[config.mk]
export PLATFORM = asap7
export DESIGN_NAME = key_scan
export DESIGN_NICKNAME = d
export VERILOG_FILES = /design/src/rtl/key_scan.sv
export SDC_FILE = /design/constraint.sdc
export NUM_CORES = 1
export LEC_CHECK = 0
export BUFFER_PORTS_ARGS = -buffer_cell BUFx4_ASAP7_75t_R
export CAP_MARGIN = 20
export CORE_UTILIZATION = 40
export CORNER = TC
export DETAILED_ROUTE_END_ITERATION = 16
export PLACE_DENSITY_LB_ADDON = 0.05
export REMOVE_ABC_BUFFERS = 1
export SYNTH_ARGS = -nofsm -noshare
export SYNTH_HDL_FRONTEND = slang
export SYNTH_SLANG_ARGS = --single-unit
[constraint.sdc]
# times in ps, capacitances in fF
create_clock -name clk -period 310 [get_ports clk]
set_clock_uncertainty 15 [all_clocks]
set_input_delay 93 -clock clk [delete_from_list [all_inputs] [get_ports clk]]
set_output_delay 93 -clock clk [all_outputs]
set_load 5 [all_outputs]
[src/rtl/key_scan.sv]
// key_scan: 4x4 keypad scanner, one column driven low at a time.
// Ports: clk; reset (async, active low); row[3:0] (active-low, async)
//   -> col[3:0], key_code[3:0] {row,col}, key_valid strobe, key_down.
// Optional auto-repeat of key_valid while held: define KEY_REPEAT_EN.
module key_scan #(
  parameter int SCAN_DIV     = 4096,
  parameter int DEBOUNCE_CNT = 65536,
  parameter int REPEAT_CNT   = 8388608
) (
  input  logic       clk,
  input  logic       reset,
  input  logic [3:0] row,
  output logic [3:0] col,
  output logic [3:0] key_code,
  output logic       key_valid,
  output logic       key_down
);

  localparam int SW = $clog2(SCAN_DIV);
  localparam int DW = $clog2(DEBOUNCE_CNT);
  localparam logic [SW-1:0] SC_LAST = SW'(SCAN_DIV - 1);
  localparam logic [DW-1:0] DB_LAST = DW'(DEBOUNCE_CNT - 1);
  // HOLD already saw the first high sample, so RELEASE needs one fewer.
  localparam logic [DW-1:0] DB_REL = DW'(DEBOUNCE_CNT - 2);
`ifdef KEY_REPEAT_EN
  localparam int RW = $clog2(REPEAT_CNT);
  localparam logic [RW-1:0] RP_LAST = RW'(REPEAT_CNT - 1);
`endif

  if (SCAN_DIV < 4 || DEBOUNCE_CNT < 2 || REPEAT_CNT < 2) begin : g_bad
    $error("key_scan: parameter out of range");
  end

  typedef enum logic [1:0] {
    SCAN, DEBOUNCE, HOLD, RELEASE
  } state_t;

  state_t        state, state_n;
  logic [3:0]    s1, rs;
  logic [1:0]    ci, ci_n;
  logic [1:0]    ri, ri_n;
  logic [1:0]    lo;
  logic [SW-1:0] dwell, dwell_n;
  logic [DW-1:0] dcnt, dcnt_n;
  logic [3:0]    code_n;
  logic          valid_n, down_n;
  logic          up;
`ifdef KEY_REPEAT_EN
  logic [RW-1:0] rcnt, rcnt_n;
`endif

  assign col = ~(4'b0001 << ci);
  assign up  = rs[ri];

  always_ff @(posedge clk or negedge reset) begin
    if (!reset) begin
      s1 <= 4'b1111;
      rs <= 4'b1111;
    end else begin
      s1 <= row;
      rs <= s1;
    end
  end

  // lowest low row wins when several keys share the column
  always_comb begin
    lo = 2'd3;
    if (!rs[2]) lo = 2'd2;
    if (!rs[1]) lo = 2'd1;
    if (!rs[0]) lo = 2'd0;
  end

  always_ff @(posedge clk or negedge reset) begin
    if (!reset) begin
      state     <= SCAN;
      ci        <= 2'd0;
      ri        <= 2'd0;
      dwell     <= '0;
      dcnt      <= '0;
      key_code  <= 4'h0;
      key_valid <= 1'b0;
      key_down  <= 1'b0;
`ifdef KEY_REPEAT_EN
      rcnt      <= '0;
`endif
    end else begin
      state     <= state_n;
      ci        <= ci_n;
      ri        <= ri_n;
      dwell     <= dwell_n;
      dcnt      <= dcnt_n;
      key_code  <= code_n;
      key_valid <= valid_n;
      key_down  <= down_n;
`ifdef KEY_REPEAT_EN
      rcnt      <= rcnt_n;
`endif
    end
  end

  always_comb begin
    state_n = state;
    ci_n    = ci;
    ri_n    = ri;
    dwell_n = dwell;
    dcnt_n  = dcnt;
    code_n  = key_code;
    valid_n = 1'b0;
    down_n  = key_down;
`ifdef KEY_REPEAT_EN
    rcnt_n  = rcnt;
`endif
    unique case (state)
      SCAN: begin
        if (dwell == SC_LAST) begin
          dwell_n = '0;
          if (rs != 4'b1111) begin
            ri_n    = lo;
            dcnt_n  = '0;
            state_n = DEBOUNCE;
          end else begin
            ci_n = ci + 2'd1;
          end
        end else begin
          dwell_n = dwell + 1'b1;
        end
      end
      DEBOUNCE: begin
        if (up) begin
          dwell_n = '0;
          state_n = SCAN;
        end else if (dcnt == DB_LAST) begin
          code_n  = {ri, ci};
          valid_n = 1'b1;
          down_n  = 1'b1;
          state_n = HOLD;
`ifdef KEY_REPEAT_EN
          rcnt_n  = '0;
`endif
        end else begin
          dcnt_n = dcnt + 1'b1;
        end
      end
      HOLD: begin
        if (up) begin
          dcnt_n  = '0;
          state_n = RELEASE;
        end
`ifdef KEY_REPEAT_EN
        else if (rcnt == RP_LAST) begin
          valid_n = 1'b1;
          rcnt_n  = '0;
        end else begin
          rcnt_n = rcnt + 1'b1;
        end
`endif
      end
      RELEASE: begin
        if (!up) begin
          state_n = HOLD;
        end else if (dcnt == DB_REL) begin
          down_n  = 1'b0;
          ci_n    = ci + 2'd1;
          dwell_n = '0;
          state_n = SCAN;
`ifdef KEY_REPEAT_EN
          rcnt_n  = '0;
`endif
        end else begin
          dcnt_n = dcnt + 1'b1;
        end
      end
      default: state_n = SCAN;
    endcase
  end

endmodule

==> tab_implementation.tex, run 1 <==
\begin{tabular}{lr}
\hline
Metric & Value \\
\hline
\multicolumn{2}{l}{\textbf{Setup path}} \\
Critical path required time & 349 ps \\
Crit end category & flip-flop \\
Arrival time of data at the critical path endpoint & 367 ps \\
Kind of start point of the critical path & flip-flop \\
Critical-path maximum fanout & 7 \\
Critical path class & flip-flop to flip-flop \\
\multicolumn{2}{l}{\textbf{STA}} \\
Worst slew margin relative to its limit & 61.23\% \\
Final hold slack & 20.37 ps \\
Fin. Hold Viols & 0 \\
Final worst setup slack & -18.03 ps \\
Fraction of the cycle the final worst path needs & 105.8\% \\
Unrepaired setup endpoints after global routing & yes \\
Peak clock frequency supported by timing & 3.049 GHz \\
Post-route setup TNS & -157.6 ps \\
Tightest Pin Transition & 124.1 ps \\
Final period demand of the worst path & 328.0 ps \\
Endpoints failing setup & 20 \\
Final-report max-slew violation count & 0 \\
\multicolumn{2}{l}{\textbf{Synth}} \\
Avg Inst Size Synth & 0.1420 µm² \\
Portion of synthesized cell area occupied by the leading cell type & 45.45\% \\
Largest cells by area after synthesis & DFFASRHQNx1 45\%, NOR2x1 5.2\%, INVx1 5.0\% \\
Number of distinct library cells after synthesis & 32 \\
Cell count after synthesis & 282 \\
Cell Area, Synth & 40.04 µm² \\
Number of warnings reported in the yosys synthesis log & 1 \\
Number of storage elements in the synthesis netlist & 48 \\
Share of flip-flops with an asynchronous set or reset after synthesis & 100.0\% \\
Dominant cell type by area after synthesis & DFFASRHQNx1 \\
Portion of the post-synthesis area used by sequential elements & 45.45\% \\
Most frequently used flop master after synthesis & DFFASRHQNx1 \\
\multicolumn{2}{l}{\textbf{Route}} \\
Wire length reported by the detailed router & 771 µm \\
Detailed-route DRC error count & 0 \\
Vias per Instance & 6.073 \\
DR vias & 2976 \\
Routed wire per std cell & 1.573 µm \\
Remaining antenna violation count after routing & 0 \\
Number of DRC markers in iteration 0 & 93 \\
Count of TritonRoute iterations in the first routing pass & 3 \\
\multicolumn{2}{l}{\textbf{Power}} \\
Leakage Power & 51.65 nW \\
Worst IR drop on VDD & 0.001985 V \\
Cell area power density & 4172 mW/mm² \\
\multicolumn{2}{l}{\textbf{Floorplanning}} \\
Number of rows created at floorplan & 36 \\
Die width & 12.00 µm \\
Die outline area & 144.1 µm² \\
Die boundary height & 12.00 µm \\
Initial standard-cell utilization of the core & 41.46\% \\
Num ports & 16 \\
Core outline area & 96.58 µm² \\
\multicolumn{2}{l}{\textbf{Clocking}} \\
Maximum clock insertion buffer count & 2 \\
\# H-tree levels & 2 \\
Clock sink count & 48 \\
CTS Root Buffer Type & BUFx2 \\
Number of buffers inserted for hold repair after clock tree synthesis & 0 \\
Clock latency at the later pin of the worst-skew pair & 57 ps \\
Clock transition at the registers of the reported paths & 44 ps \\
CTS tree & done \\
TritonCTS buffer count & 5 \\
\multicolumn{2}{l}{\textbf{Global routing}} \\
Via count of the first global-routing pass & 2779 \\
Global-route wire length before repair & 1.276 mm \\
Overall overflow remaining after global route & 0 \\
GRT Total Usage & 6.609\% \\
Maximum number of pins on one net before global-route repair & 49 \\
\multicolumn{2}{l}{\textbf{Layout}} \\
Count of nets after finishing & 423 \\
Most common library cell in the layout ignoring fill and taps & BUFx3 \\
Number of antenna cells inserted & 0 \\
Final instance area & 53.42 µm² \\
Share of post-route cells with drive strength above 1 & 39.95\% \\
Most used cells in the layout excluding fill and tap cells & 74 x BUFx3, 48 x DFFASRHQNx1, 48 x TIEHIx1, 44 x INVx1, 23 x NOR2x1 \\
Area overhead of the layout relative to synthesis & 33.43\% \\
\multicolumn{2}{l}{\textbf{Placement}} \\
Placed standard-cell area & 50.18 µm² \\
Worst Setup Slack post-DPL & -22.50 ps \\
IO buf count & 15 \\
Routability congestion estimate from global placement & 0.5486 \\
HPWL Detailed & 552.9 µm \\
\multicolumn{2}{l}{\textbf{Status}} \\
Violated checks & setup timing \\
Result of the run & finished, violations left \\
\multicolumn{2}{l}{\textbf{Min path}} \\
Hold crit path type & input port to flip-flop \\
\multicolumn{2}{l}{\textbf{Run}} \\
Max-cap violation count & 0 \\
\hline
\end{tabular}
[registers in the layout (all words and copies together) (netlist names), 2 cells and up]
register	count
key_code	4
ci	2
rs	4
dcnt	16
ri	2
state	2
s1	4
dwell	12
[final timing paths]
check / startpoint / end / slack (ps) / cells after the start
hold / removal: row[1] / s1[1] / 20 / 1
setup reg to reg: dcnt[4] / dcnt[3] / -18 / 7
min in group asynchronous: reset / dcnt[8] / 35 / 1
hold reg to reg: s1[1] / rs[1] / 29 / 1
setup / recovery: dcnt[4] / dcnt[3] / -18 / 7
max in group asynchronous: reset / rs[1] / 181 / 1
[Yosys cell counts, types with 2 or more instances]
| cell | number |
|---|---|
| AND5x1 | 6 |
| BUFx6f | 3 |
| OR3x1 | 13 |
| OR2x2 | 7 |
| OA21x2 | 16 |
| BUFx2 | 8 |
| AO221x1 | 6 |
| XNOR2x2 | 7 |
| AOI21x1 | 7 |
| OR4x1 | 12 |
| AND4x1 | 12 |
| AO211x2 | 3 |
| OR5x1 | 2 |
| NAND2x1 | 15 |
| BUFx3 | 2 |
| AND2x2 | 12 |
| AND3x1 | 10 |
| OAI21x1 | 3 |
| AO31x2 | 2 |
| NOR2x1 | 24 |
| OA211x2 | 5 |
| AOI211x1 | 2 |
| INVx1 | 46 |
| DFFASRHQNx1 | 48 |
| AO21x1 | 4 |
[critical path: stages (launching register included)]
cell and delay [ps]:
DFFASRHQNx1 68, OR4x1 54, OR3x1 38, OA33x2 41, AND4x2 24, BUFx6f 24, AND5x2 27, AO221x1 31
[cell type report]
| class | count | area [µm²] |
|---|---|---|
| Clock buffer | 7 | 0.7144 |
| Timing Repair Buffer | 94 | 8.850 |
| Inverter | 47 | 2.158 |
| Sequential cell | 48 | 18.20 |
| Tie cell | 48 | 2.100 |
| Tap cell | 72 | 2.100 |
| Clock inverter | 1 | 0.07290 |
| Fill cell | 520 | 43.16 |
| Multi-Input combinational cell | 173 | 19.23 |
[kinds of logic after synthesis]
family          after synthesis  synth area share [%]
other cells                   1                0.1092
xor+xnor                      7                 2.804
buf+inv                      61                 8.813
flops                        48                 45.45
simple gates                114                 26.44
compound gates               51                 16.39
[report_power, final]
part           switching [mW]  leakage, nW  internal (mW)  total (mW)
sequential           0.000949         7.27          0.110       0.111
combinational          0.0104         43.5        0.00496      0.0154
clock                  0.0571        0.895         0.0394      0.0965
[per-stage QoR]
step	power, mW	utilization (%)	cells
final	0.2229	55.31	490
after global routing	0.2315	55.31	490
after CTS	0.2259	54.42	488
after detailed placement	0.1299	51.96	467
after global placement	0.1298	51.96	467
after floorplan	0.1221	-	315
[per-layer routing]
metal	up-vias	wire length [µm]	part of all wire (%)	global-route usage [%]
M1	1185	-	-	-
M2	1669	324	42	15.66
M3	114	387	50	13.57
M4	8	51	6.6	1.711
M5	0	9	1.2	1.235
M6	0	0	0	0
M7	-	0	0	0
[what timing repair did]
action | CTS | global route
gates cloned | 2 | 1
setup buffers | 11 | 2
endpoints found under the setup margin | 37 | 38
pin swaps | 25 | 10
gates resized for setup | 15 | 9
Note: power is estimated with default switching activity, not from simulation.
==> run 2: changes to the inputs <==
--- a/config.mk
+++ b/config.mk
@@ -5,6 +5,7 @@
 export SDC_FILE = /design/constraint.sdc
 export NUM_CORES = 1
 export LEC_CHECK = 0
+export ABC_AREA = 1
 export BUFFER_PORTS_ARGS = -buffer_cell BUFx4_ASAP7_75t_R
 export CAP_MARGIN = 20
 export CORE_UTILIZATION = 40
==> tab_implementation.tex, run 2 <==
\begin{tabular}{lr}
\hline
Metric & Value \\
\hline
\multicolumn{2}{l}{\textbf{Synth}} \\
Largest cells by area after synthesis & DFFASRHQNx1 34\%, NAND2x1 9.1\%, OAI21x1 8.6\% \\
Dominant cell type by area after synthesis & DFFASRHQNx1 \\
Number of distinct library cells after synthesis & 30 \\
Cell count after synthesis & 381 \\
Ranking of synthesized cells by instance count & 55 x NAND2x1, 54 x INVx1, 48 x DFFASRHQNx1, 45 x NOR2x1, 39 x OAI21x1 \\
Portion of the post-synthesis area used by sequential elements & 34.24\% \\
Portion of synthesized cell area occupied by the leading cell type & 34.24\% \\
Number of storage elements in the synthesis netlist & 48 \\
Share of flip-flops with an asynchronous set or reset after synthesis & 100.0\% \\
Most used standard cell by instance count after synthesis & NAND2x1 \\
Cell Area, Synth & 53.14 µm² \\
Most frequently used flop master after synthesis & DFFASRHQNx1 \\
Avg Inst Size Synth & 0.1395 µm² \\
Number of warnings reported in the yosys synthesis log & 1 \\
\multicolumn{2}{l}{\textbf{Setup path}} \\
Critical path class & flip-flop to output pin \\
Crit end category & output pin \\
Critical-path maximum fanout & 3 \\
Setup slack of the most critical reg-to-reg path & 8 ps \\
Ordered cell list for the critical path & BUFx3 -> NAND2x2 -> BUFx6f \\
Kind of start point of the critical path & flip-flop \\
Arrival time of data at the critical path endpoint & 198 ps \\
Cell at the slowest stage of the critical path & DFFASRHQNx1 \\
Critical path required time & 202 ps \\
Largest stage delay on the critical path & 74 ps \\
\multicolumn{2}{l}{\textbf{STA}} \\
Tightest Pin Transition & 104.3 ps \\
Final period demand of the worst path & 306.1 ps \\
Final-report max-slew violation count & 0 \\
Unrepaired setup endpoints after global routing & yes \\
Fin. Hold Viols & 0 \\
Final worst setup slack & 3.854 ps \\
Endpoints failing setup & 0 \\
Peak clock frequency supported by timing & 3.266 GHz \\
Worst slew margin relative to its limit & 67.42\% \\
Fraction of the cycle the final worst path needs & 98.76\% \\
Final hold slack & 21.27 ps \\
\multicolumn{2}{l}{\textbf{Floorplanning}} \\
Die width & 13.53 µm \\
Core outline area & 129.8 µm² \\
Die outline area & 183.0 µm² \\
Die boundary height & 13.53 µm \\
Initial standard-cell utilization of the core & 40.94\% \\
Num ports & 16 \\
Number of rows created at floorplan & 42 \\
\multicolumn{2}{l}{\textbf{Status}} \\
Result of the run & finished, final reports clean \\
\multicolumn{2}{l}{\textbf{Global routing}} \\
Via count of the first global-routing pass & 3298 \\
Global-route wire length before repair & 1.508 mm \\
Overall overflow remaining after global route & 0 \\
GRT Total Usage & 6.496\% \\
Maximum number of pins on one net before global-route repair & 36 \\
\multicolumn{2}{l}{\textbf{Clocking}} \\
Clock latency at the later pin of the worst-skew pair & 62 ps \\
Clock transition at the registers of the reported paths & 29 ps \\
CTS tree & done \\
TritonCTS buffer count & 5 \\
Clock sink count & 48 \\
\# H-tree levels & 2 \\
Maximum clock insertion buffer count & 2 \\
CTS Root Buffer Type & BUFx4 \\
\multicolumn{2}{l}{\textbf{Run}} \\
Max-cap violation count & 0 \\
\multicolumn{2}{l}{\textbf{Layout}} \\
Most common library cell in the layout ignoring fill and taps & BUFx3 \\
Share of post-route cells with drive strength above 1 & 32.48\% \\
Number of antenna cells inserted & 0 \\
Area overhead of the layout relative to synthesis & 23.32\% \\
Top register by number of flip-flops & dcnt \\
Top Registers & dcnt: 16 flops, dwell: 12 flops \\
Flip-flop count of the largest register after layout & 16 \\
Count of nets after finishing & 513 \\
Number of fill cells & 718 \\
Most used cells in the layout excluding fill and tap cells & 59 x BUFx3, 53 x NAND2x1, 51 x INVx1, 48 x DFFASRHQNx1, 48 x TIEHIx1 \\
\multicolumn{2}{l}{\textbf{Route}} \\
DR vias & 3343 \\
Detailed-route DRC error count & 0 \\
Count of TritonRoute iterations in the first routing pass & 2 \\
Wire length reported by the detailed router & 882 µm \\
Routed wire per std cell & 1.490 µm \\
Number of DRC markers in iteration 0 & 33 \\
Vias per Instance & 5.647 \\
Remaining antenna violation count after routing & 0 \\
\multicolumn{2}{l}{\textbf{Placement}} \\
Routability congestion estimate from global placement & 0.5182 \\
IO buf count & 15 \\
HPWL Detailed & 670.7 µm \\
Worst Setup Slack post-DPL & -3.448 ps \\
\multicolumn{2}{l}{\textbf{Power}} \\
Cell area power density & 3495 mW/mm² \\
Leakage Power & 60.33 nW \\
Worst IR drop on VDD & 0.002320 V \\
\multicolumn{2}{l}{\textbf{Min path}} \\
Hold crit path type & input port to flip-flop \\
\hline
\end{tabular}
## run 2: cell count changes after synthesis, sizes merged, moves of 11 or more
cell   delta
NAND3    +23
OR4      -13
INV      +14
OAI21    +36
NAND2    +59
AO21     +12
AND4     -11
OA21     -12
NOR2     +31
## run 2: path summary, 6_finish.rpt
path | startpoint | end | cells past startpoint
max | ci[0] | col[2] | 3
min | row[2] | s1[2] | 1
max reg2reg | dcnt[9] | dcnt[4] | 9
min reg2reg | s1[3] | rs[3] | 1
max in group asynchronous | reset | ci[0] | 2
min in group asynchronous | reset | key_code[1] | 1
## run 2: layout make-up
class	instances	area, µm²	share of cell area [%]
Multi-Input combinational cell	260	30.65	46.76
Sequential cell	48	18.20	27.76
Timing Repair Buffer	83	8.238	12.57
Inverter	61	3.120	4.761
Tap cell	84	2.449	3.737
Tie cell	48	2.100	3.204
Clock buffer	5	0.5103	0.7786
Clock inverter	3	0.2770	0.4227
## run 2: critical path: cells and delay by family, from the launching register on
family                 cells  cell delay [ps]
and+or+nand+nor            1               13
buffers and inverters      2               51
DFF                        1               74
## run 2: repair_timing
action | CTS | global route
endpoints found under the hold margin | 0 | 0
endpoints found under the setup margin | 18 | 25
setup buffers | 8 | 6
cloned | 0 | 0
pin swaps | 2 | 11
gates resized for setup | 10 | 12
hold buffers | 0 | 0
## run 2: metal layers
metal | routed length (µm) | up-vias | track usage, %
M1 | - | 1382 | -
M3 | 458 | 55 | 13.49
M7 | 0 | - | 0
M6 | 0 | 0 | 0
M5 | 18 | 0 | 1.570
M4 | 32 | 17 | 1.744
M2 | 373 | 1889 | 14.75
## run 2: kinds of logic after synthesis
logic type      share of synthesized area, %
buf+inv                                8.807
other cells                          0.08230
compound gates                         15.75
simple gates                           39.31
flops                                  34.24
xor+xnor                               1.811
## run 2: metrics by stage
step | util, % | power [mW] | setup TNS, ps | cells | instance area (µm²)
after floorplan | - | 0.1247 | -3086 | 417 | 53.58
after global placement | 48.20 | 0.1314 | -16.63 | 570 | 62.58
after detailed placement | 48.20 | 0.1315 | -31.06 | 570 | 62.58
after CTS | 49.67 | 0.2327 | 0 | 586 | 64.49
after global routing | 50.48 | 0.2391 | -35.81 | 592 | 65.54
final | 50.48 | 0.2291 | 0 | 592 | 65.54
## run 2: power by group
| group | internal [mW] | switching (mW) |
|---|---|---|
| clock | 0.0347 | 0.0667 |
| sequential | 0.110 | 0.00146 |
| combinational | 0.00387 | 0.0118 |
| total | 0.149 | 0.0799 |
